$ cat config.mk
export PLATFORM = asap7
export DESIGN_NAME = fetch_ctrl
export DESIGN_NICKNAME = d
export VERILOG_FILES = /design/src/rtl/fetch_ctrl_pkg.sv /design/src/rtl/fetch_redirect_arb.sv /design/src/rtl/fetch_ctrl.sv
export SDC_FILE = /design/constraint.sdc
export NUM_CORES = 1
export LEC_CHECK = 0
export BUFFER_PORTS_ARGS = -buffer_cell BUFx4_ASAP7_75t_R
export CORE_ASPECT_RATIO = 0.75
export CORE_MARGIN = 1.5
export CORE_UTILIZATION = 50
export CORNER = BC
export CTS_BUF_LIST = BUFx4_ASAP7_75t_R BUFx8_ASAP7_75t_R
export DETAILED_ROUTE_END_ITERATION = 10
export HOLD_SLACK_MARGIN = 5.0
export PLACE_DENSITY = 0.78
export SLEW_MARGIN = 5
export SYNTH_ARGS = -nofsm -noshare
export SYNTH_HDL_FRONTEND = slang
export SYNTH_SLANG_ARGS = --single-unit
export TNS_END_PERCENT = 30
$ cat constraint.sdc
# times in ps, capacitances in fF
create_clock -name clk -period 280 [get_ports clk]
set_input_delay 14 -clock clk [delete_from_list [all_inputs] [get_ports clk]]
set_output_delay 14 -clock clk [all_outputs]
set_load 10 [all_outputs]
$ cat src/rtl/fetch_ctrl_pkg.sv
// Shared types for the fetch-stage sequencer: FSM states, redirect priority codes
// and default vectors.
package fetch_ctrl_pkg;

  typedef enum logic [1:0] {
    ST_IDLE  = 2'd0,
    ST_FETCH = 2'd1,
    ST_WAIT  = 2'd2,
    ST_HALT  = 2'd3
  } state_t;

  // Numeric order is the arbitration order, so prio codes compare directly.
  typedef enum logic [1:0] {
    PRIO_NONE = 2'd0,
    PRIO_JMP  = 2'd1,
    PRIO_BR   = 2'd2,
    PRIO_TRAP = 2'd3
  } prio_t;

  localparam logic [31:0] DEF_RESET_VEC = 32'h0000_0000;
  localparam logic [31:0] DEF_TRAP_VEC  = 32'h0000_0080;
  localparam int          DEF_WDOG_W    = 8;

  function automatic logic [31:0] align4(input logic [31:0] addr);
    return {addr[31:2], 2'b00};
  endfunction

endpackage

$ cat src/rtl/fetch_redirect_arb.sv
// Next-PC source arbitration plus the pending-redirect register that holds a
// redirect across PC stalls. FETCH_CTRL_PERF_EN adds the 'applied' strobe.
module fetch_redirect_arb
  import fetch_ctrl_pkg::*;
#(
  parameter logic [31:0] TRAP_VEC = DEF_TRAP_VEC
) (
  input  logic        clk,
  input  logic        rst,
  input  logic        en,
  input  logic        stall,
  input  logic [31:0] pc,
  input  logic        trap,
  input  logic        br_taken,
  input  logic [31:0] br_target,
  input  logic        jmp,
  input  logic [31:0] jmp_target,
  output prio_t       in_prio,
  output logic [31:0] newpc
`ifdef FETCH_CTRL_PERF_EN
  ,
  output logic        applied
`endif
);

  logic [31:0] in_target;
  logic        pend_valid_reg;
  prio_t       pend_prio_reg;
  logic [31:0] pend_target_reg;

  always_comb begin
    in_prio   = PRIO_NONE;
    in_target = '0;
    if (en) begin
      if (trap) begin
        in_prio   = PRIO_TRAP;
        in_target = align4(TRAP_VEC);
      end else if (br_taken) begin
        in_prio   = PRIO_BR;
        in_target = align4(br_target);
      end else if (jmp) begin
        in_prio   = PRIO_JMP;
        in_target = align4(jmp_target);
      end
    end
  end

  // A live source always beats the held one once the PC is free to move.
  always_comb begin
    if (in_prio != PRIO_NONE)
      newpc = in_target;
    else if (pend_valid_reg)
      newpc = pend_target_reg;
    else
      newpc = pc + 32'd4;
  end

  always_ff @(posedge clk) begin
    if (rst) begin
      pend_valid_reg  <= 1'b0;
      pend_prio_reg   <= PRIO_NONE;
      pend_target_reg <= '0;
    end else if (en && !stall) begin
      pend_valid_reg  <= 1'b0;
      pend_prio_reg   <= PRIO_NONE;
    end else if (en && stall && in_prio != PRIO_NONE && in_prio >= pend_prio_reg) begin
      pend_valid_reg  <= 1'b1;
      pend_prio_reg   <= in_prio;
      pend_target_reg <= in_target;
    end
  end

`ifdef FETCH_CTRL_PERF_EN
  assign applied = en && !stall && ((in_prio != PRIO_NONE) || pend_valid_reg);
`endif

endmodule

$ cat src/rtl/fetch_ctrl.sv
// Fetch-stage PC sequencer: IDLE/FETCH/WAIT/HALT FSM, imem watchdog and redirect
// arbitration. Define FETCH_CTRL_PERF_EN for stall/redirect performance counters.
module fetch_ctrl
  import fetch_ctrl_pkg::*;
#(
  parameter logic [31:0] RESET_VEC = DEF_RESET_VEC,
  parameter logic [31:0] TRAP_VEC  = DEF_TRAP_VEC,
  parameter int          WDOG_W    = DEF_WDOG_W
) (
  input  logic        clk,
  input  logic        rst,
  input  logic        start,
  input  logic [31:0] pc,
  output logic        imem_req,
  input  logic        imem_ready,
  input  logic        hazard_stall,
  input  logic        br_taken,
  input  logic [31:0] br_target,
  input  logic        jmp,
  input  logic [31:0] jmp_target,
  input  logic        trap,
  input  logic        halt,
  output logic        pc_run,
  output logic        pc_stall,
  output logic [31:0] newpc,
  output logic        flush_if,
  output logic        flush_id,
  output logic        halted,
  output logic        imem_timeout
`ifdef FETCH_CTRL_PERF_EN
  ,
  output logic [31:0] stall_cycles,
  output logic [31:0] redirect_cnt
`endif
);

  localparam logic [WDOG_W-1:0] WDOG_MAX  = '1;
  localparam logic [WDOG_W-1:0] WDOG_LAST = WDOG_MAX - 1'b1;

  state_t            state_reg, state_next;
  logic [WDOG_W-1:0] wdog_reg, wdog_next;
  logic              timeout_reg, timeout_next;
  logic              pc_run_reg;
  logic              redir_en;
  prio_t             in_prio;
  logic [31:0]       arb_newpc;
`ifdef FETCH_CTRL_PERF_EN
  logic              redirect_applied;
`endif

  always_ff @(posedge clk) begin
    if (rst) begin
      state_reg   <= ST_IDLE;
      wdog_reg    <= '0;
      timeout_reg <= 1'b0;
      pc_run_reg  <= 1'b0;
    end else begin
      state_reg   <= state_next;
      wdog_reg    <= wdog_next;
      timeout_reg <= timeout_next;
      pc_run_reg  <= (state_next != ST_IDLE);
    end
  end

  always_comb begin
    state_next   = state_reg;
    wdog_next    = wdog_reg;
    timeout_next = timeout_reg;
    case (state_reg)
      ST_IDLE: if (start) state_next = ST_FETCH;
      ST_FETCH: begin
        wdog_next = '0;
        if (!imem_ready)
          state_next = ST_WAIT;
        else if (halt && !pc_stall)
          state_next = ST_HALT;
      end
      ST_WAIT: begin
        if (imem_ready) begin
          state_next = ST_FETCH;
          wdog_next  = '0;
        end else if (wdog_reg == WDOG_LAST) begin
          // The watchdog reaches all-ones on the edge that gives up on imem.
          state_next   = ST_HALT;
          wdog_next    = WDOG_MAX;
          timeout_next = 1'b1;
        end else begin
          wdog_next = wdog_reg + 1'b1;
        end
      end
      default: state_next = ST_HALT;
    endcase
  end

  assign redir_en     = (state_reg == ST_FETCH) || (state_reg == ST_WAIT);
  assign imem_req     = redir_en;
  assign pc_stall     = hazard_stall || (state_reg != ST_FETCH) || !imem_ready;
  assign pc_run       = pc_run_reg;
  assign halted       = (state_reg == ST_HALT);
  assign imem_timeout = timeout_reg;
  assign flush_if     = (in_prio != PRIO_NONE);
  assign flush_id     = (in_prio >= PRIO_BR);

  always_comb begin
    case (state_reg)
      ST_IDLE: newpc = RESET_VEC;
      ST_HALT: newpc = pc;
      default: newpc = arb_newpc;
    endcase
  end

  fetch_redirect_arb #(
    .TRAP_VEC(TRAP_VEC)
  ) u_arb (
    .clk       (clk),
    .rst       (rst),
    .en        (redir_en),
    .stall     (pc_stall),
    .pc        (pc),
    .trap      (trap),
    .br_taken  (br_taken),
    .br_target (br_target),
    .jmp       (jmp),
    .jmp_target(jmp_target),
    .in_prio   (in_prio),
    .newpc     (arb_newpc)
`ifdef FETCH_CTRL_PERF_EN
    ,
    .applied   (redirect_applied)
`endif
  );

`ifdef FETCH_CTRL_PERF_EN
  logic [31:0] stall_cycles_reg;
  logic [31:0] redirect_cnt_reg;

  always_ff @(posedge clk) begin
    if (rst) begin
      stall_cycles_reg <= '0;
      redirect_cnt_reg <= '0;
    end else begin
      if (pc_run_reg && pc_stall && stall_cycles_reg != '1)
        stall_cycles_reg <= stall_cycles_reg + 32'd1;
      if (redirect_applied && redirect_cnt_reg != '1)
        redirect_cnt_reg <= redirect_cnt_reg + 32'd1;
    end
  end

  assign stall_cycles = stall_cycles_reg;
  assign redirect_cnt = redirect_cnt_reg;
`endif

endmodule

==> impl_metrics.csv, run 1 <==
group,metric,value,unit
clock_tree,cts_tree,"built",
die,coreArea,116,sq um
power_and_ir_drop,power_density,11700,nW/um^2
grt,grt_pass1_wl,2690,microns
setup_path,worstPathMaxFanout,17,
setup_path,slowest_stage,"DFFHQNx1",
placement,hpwl,1350,microns
drt,dr_total_vias,5875,
grt,m2_usage,24.6,%
sta,maxSlewViolCount,0,
sta,finalCritPeriodShare,97.2,%
synthesis,synth_largest_area_cell,"DFFHQNx1",
synthesis,avgSynthCellArea,0.120,sq um
sta,max_freq,3670,MHz
sta,setup_viol,0,
drt,drt_pass1_iterations,4,
clock_tree,root_buffer,"BUFx4",
sta,clock_skew,1.80,ps
placement,portBuffers,139,
setup_path,cp.arrival,258,ps
grt,grt_util_m4,3.50,%
clock_tree,clock_sinks,45,
setup_path,crit_path_end_kind,"output pin",
sta,setup_tns,0,ps
sta,finalHoldViolCount,0,
die,die_h,12.6,microns
synthesis,syn-num-nets,611,
synthesis,async_reset_ff_share,0,%
synthesis,synth_ff_type,"DFFHQNx1",
clock_tree,insertion_delay,44,ps
cells_and_area,final_nets,753,
grt,track_usage,10.4,%
grt,busiest_layer,"M2",
sta,slew_headroom,59.9,%
drt,drc_errors,0,
clock_tree,numCtsBuffers,5,
grt,first_global_vias,5176,
cells_and_area,drive_gt1_share,48.4,%
die,rows,34,
grt,grt_max_degree,38,
cells_and_area,synthToLayoutAreaGrowth,27.5,%
synthesis,synth_commonest_cells,"DFFHQNx1 (45), NAND2x1 (44), AO21x1 (40), INVx1 (35), AND2x2 (31)",
placement,place_congestion,0.577,
synthesis,ys_warn_count,1,
grt,gr-total-overflow,0,
cells_and_area,fillCellCount,659,
clock_tree,cts_buffer_depth,2,
cells_and_area,largest_register_ffs,30,
setup_path,cp.required,266,ps
setup_path,critPathKind,"reg -> out",
drt,wire_per_inst,2.47,microns
grt,grt_use_m3,19.0,%
worst_hold_path,hold_path.class,"in -> reg",
cells_and_area,final_cells,717,
run,cap_violations,0,
synthesis,synth.cell_area,60.9,sq um
cells_and_area,final_core_util,66.7,%
synthesis,seq_area_frac_synth,21.5,%
drt,first_iter_violations,198,
setup_path,cp-start-kind,"flip-flop",
clock_tree,h-tree-depth,2,
synthesis,yosys.cell_count.top_type,"DFFHQNx1",
sta,fin_crit,272,ps
sta,worst_slew_pin_slew,128,ps
synthesis,synthDistinctLibCells,44,
synthesis,syn_inst,506,
drt,vias_per_cell,8.19,
synthesis,synth_top_cells_by_area,"DFFHQNx1 (22%), NAND2x1 (6.3%), AO21x1 (5.7%)",
power_and_ir_drop,ir_drop,3.04,mV
power_and_ir_drop,power_leakage,0.0500,uW
placement,place_inst,680,
power_and_ir_drop,fin_total_pwr,908,uW
drt,routed_wl,1770,microns
setup_path,path_cells,"XNOR2x2, NOR2x2, BUFx3, AND2x2, AO221x1, BUFx4",
die,initial_core_util,52.3,%
die,io_pins,144,
clock_tree,clk_pin_slew,21,ps
die,die-area,198,sq um
die,die_x,15.7,microns
drt,drtAntennaViolNets,0,
synthesis,synth_top_area_share,21.5,%
cells_and_area,diodes,0,
synthesis,ys_seq_elements,45,
setup_path,critPathMaxStageDelay,44,ps
status,status,"completed",
==> per-stage QoR <==
stage	worst slack, ps	hold WS, ps	instance area, sq um
detailed placement	34.1	37.3	74.5
finish	7.72	9.96	77.7
CTS	-16.1	8.24	76.6
floorplan	51.1	18.7	60.9
global route	-1.56	8.55	77.7
global placement	37.4	37.1	74.5
==> routing by layer <==
metal | wire [microns] | share of wire, %
M7 | 0 | 0
M6 | 0 | 0
M5 | 107 | 6.0
M4 | 235 | 13
M3 | 792 | 45
M2 | 638 | 36
==> layout make-up <==
cell class	instances	area, sq um	share of cell area [%]
clock buffers	6	0.612	0.788
clock inverters	2	0.175	0.225
inverters	37	1.72	2.21
multi-input cells	383	42.7	55.0
flip-flops and latches	45	13.1	16.9
well taps	68	1.98	2.55
repair buffers	176	17.4	22.4
==> power breakdown <==
group	total, uW	internal (uW)	switching [uW]
Sequential	303	285	18.1
Clock	147	56.5	90.6
Combinational	458	214	244
==> path summary, 6_finish.rpt <==
| path | cells past startpoint | slack, ps | endpoint | startpoint |
|---|---|---|---|---|
| hold reg to reg | 1 | 42 | u_arb.pend_target_reg[31] | u_arb.pend_target_reg[31] |
| hold / removal | 4 | 10 | wdog_reg[4] | rst |
| setup / recovery | 6 | 8 | newpc[10] | state_reg[1] |
| setup reg to reg | 7 | 51 | u_arb.pend_target_reg[22] | state_reg[1] |
==> layout by cell type, fill, tap and decap left out, types with 3 or more instances in the layout <==
master / n
BUFx4: 143
DFFHQNx1: 45
NAND2x1: 44
AO21x1: 40
INVx1: 35
AND2x2: 31
OA21x2: 30
OA211x2: 30
AND3x1: 21
AO22x1: 20
NOR2x1: 18
BUFx2: 17
BUFx3: 17
AO221x1: 15
AND4x1: 13
OR4x1: 13
AOI21x1: 10
OAI21x1: 10
AOI211x1: 10
OR3x1: 9
AND5x1: 9
OR2x2: 7
AOI221x1: 7
XNOR2x2: 5
NAND3x1: 5
AOI22x1: 5
AO222x2: 5
AO22x2: 4
AO32x1: 4
XOR2x2: 4
OA22x2: 3
BUFx6f: 3
==> worst max-delay path, delay by kind of cell, from the launching register on <==
family                    cells  cell delay [ps]
DFF                           1               44
and+or+nand+nor               2               50
AOI/OAI and AO/OA             1               22
buffers and inverters         2               56
xor gates and xnor gates      1               36
==> kinds of logic after synthesis <==
family / after synthesis / share of synthesized area, %
compound gates: 196 / 39.3
simple gates: 176 / 27.9
buf+inv: 79 / 8.66
flops: 45 / 21.5
xor+xnor: 10 / 2.66
==> timing repair <==
item	CTS	global route
setup buffers	0	11
endpoints found under the hold margin	17	0
cloned	0	1
hold buffers	17	0
setup endpoints to repair	19	19
resized for setup	3	0
pin swaps	1	3
(Power assumes the default switching activity.)
==> run 2, diff against run 1 <==
--- a/config.mk
+++ b/config.mk
@@ -14,6 +14,7 @@
 export DETAILED_ROUTE_END_ITERATION = 10
 export HOLD_SLACK_MARGIN = 5.0
 export PLACE_DENSITY = 0.78
+export RECOVER_POWER = 50
 export SLEW_MARGIN = 5
 export SYNTH_ARGS = -nofsm -noshare
 export SYNTH_HDL_FRONTEND = slang
==> run 2 against run 1 <==
Routed wire length is essentially flat. Worst setup slack gained 0.068 ps. Worst hold slack is essentially flat. First-iteration DRC count grew 7.6%. Sequential share of layout area is essentially flat. Combinational power is essentially flat.
==> impl_metrics.csv, run 2 (same netlist as run 1, synthesis figures left out) <==
group,metric,value,unit
status,status,"completed",
setup_path,r2r_cells,7,
die,initial_core_util,52.3,%
grt,grt_pass1_wl,2690,microns
worst_hold_path,min_to,"wdog_reg[4]",
cells_and_area,fillCellCount,661,
power_and_ir_drop,power_density,11700,nW/um^2
grt,grt_max_degree,38,
sta,slew_headroom,59.9,%
die,coreArea,116,sq um
clock_tree,clk_pin_slew,21,ps
drt,drc_errors,0,
grt,gr-total-overflow,0,
drt,vias_per_cell,8.16,
worst_hold_path,hold_path.class,"in -> reg",
drt,wire_per_inst,2.48,microns
sta,worst_slew_pin_slew,128,ps
drt,wl_m4,233,microns
clock_tree,cts_buffer_depth,2,
drt,routed_wl,1780,microns
cells_and_area,final_cell_mix,"BUFx4 (141), DFFHQNx1 (45), NAND2x1 (44)",
cells_and_area,multiInputGateArea,42.7,sq um
setup_path,rrSetupSlack,48,ps
drt,drtAntennaViolNets,0,
cells_and_area,largest_register_ffs,30,
cells_and_area,final_core_util,66.6,%
worst_hold_path,hold-path-cell-count,4,
cells_and_area,final_nets,753,
sta,finalCritPeriodShare,97.2,%
die,rows,34,
sta,fin_crit,272,ps
grt,first_global_vias,5176,
drt,drt_pass1_iterations,4,
setup_path,cp.arrival,258,ps
power_and_ir_drop,fin_total_pwr,907,uW
setup_path,r2r_end,"u_arb.pend_target_reg[22]",
grt,track_usage,10.4,%
clock_tree,cts_tree,"built",
cells_and_area,drive_gt1_share,48.4,%
setup_path,r2r_start,"state_reg[1]",
worst_hold_path,min_from,"rst",
drt,first_iter_violations,213,
clock_tree,h-tree-depth,2,
placement,place_congestion,0.577,
setup_path,cp.required,266,ps
clock_tree,numCtsBuffers,5,
sta,maxSlewViolCount,0,
power_and_ir_drop,ir_drop,3.03,mV
sta,clock_skew,1.69,ps
die,die_h,12.6,microns
clock_tree,root_buffer,"BUFx4",
setup_path,critPathKind,"reg -> out",
setup_path,crit_path_end_kind,"output pin",
sta,finalHoldViolCount,0,
clock_tree,clock_sinks,45,
drt,dr_total_vias,5853,
power_and_ir_drop,power_leakage,0.0499,uW
sta,whs,9.92,ps
sta,setup_viol,0,
cells_and_area,final_common_cell,"BUFx4",
drt,wl_m3,794,microns
die,die_x,15.7,microns
cells_and_area,diodes,0,
run,cap_violations,0,
placement,portBuffers,139,
die,die-area,198,sq um
setup_path,worstPathMaxFanout,17,
drt,top_layer,"M5",
cells_and_area,final_cells,717,
die,io_pins,144,
placement,place_inst,680,
setup_path,cp-start-kind,"flip-flop",
placement,hpwl,1350,microns
cells_and_area,synthToLayoutAreaGrowth,27.3,%
clock_tree,insertion_delay,44,ps
drt,wirelength_m2,637,microns
cells_and_area,seq_area,13.1,sq um
sta,max_freq,3670,MHz
-- run 2: cell types whose count changed in the layout (fill, tap and decap cells not counted) --
cell   before  now
BUFx4     143  141
BUFx3      17   15
BUFx2      17   21
-- run 2: how the worst max path moves through the flow --
stage	startpoint	endpoint	cells past startpoint
floorplan	state_reg[0]	newpc[29]	8
global placement	state_reg[1]	newpc[14]	6
detailed placement	state_reg[1]	newpc[10]	6
CTS	state_reg[1]	newpc[17]	6
global route	state_reg[1]	newpc[14]	6
finish	state_reg[0]	newpc[10]	6
-- run 2: worst max-delay path, cell delays in order, from the launching register on --
cell and delay, ps:
DFFHQNx1 43, XNOR2x2 36, NOR2x2 29, BUFx3 30, AND2x2 21, AO221x1 22
BUFx4 26
-- run 2: cell type report --
cell class	count	share of cell area (%)
Clock buffer	6	0.789
Clock inverter	2	0.225
Inverter	37	2.22
Multi-Input combinational cell	383	55.0
Sequential cell	45	16.9
Tap cell	68	2.56
Timing Repair Buffer	176	22.3
-- run 2: power by group --
part           switching (uW)  internal (uW)
clock                    90.4           56.5
combinational             244            213
sequential               18.1            285
total                     352            554
-- run 2: repair_timing --
action,in CTS,in global routing
hold buffers,17,0
gates cloned,0,1
setup buffers,0,11
pin swaps,1,3
setup endpoints to repair,19,19
gates resized for setup,3,0
endpoints found under the hold margin,17,0
-- run 2: through the flow --
| stage | setup slack, ps | TNS, ps | cell area (sq um) |
|---|---|---|---|
| 3_3_place_gp | 37.4 | 0 | 74.5 |
| 5_1_grt | -1.01 | -3.46 | 77.6 |
| 4_1_cts | -16.1 | -89.5 | 76.6 |
| 6_report | 7.79 | 0 | 77.6 |
| 2_1_floorplan | 51.1 | 0 | 60.9 |
| 3_5_place_dp | 34.1 | 0 | 74.5 |
-- run 2: routing by layer --
layer,track usage (%),vias to the layer above
M1,-,2183
M2,24.6,3054
M3,19.0,503
M4,3.50,113
M5,3.92,0
M6,0,0
M7,0,-
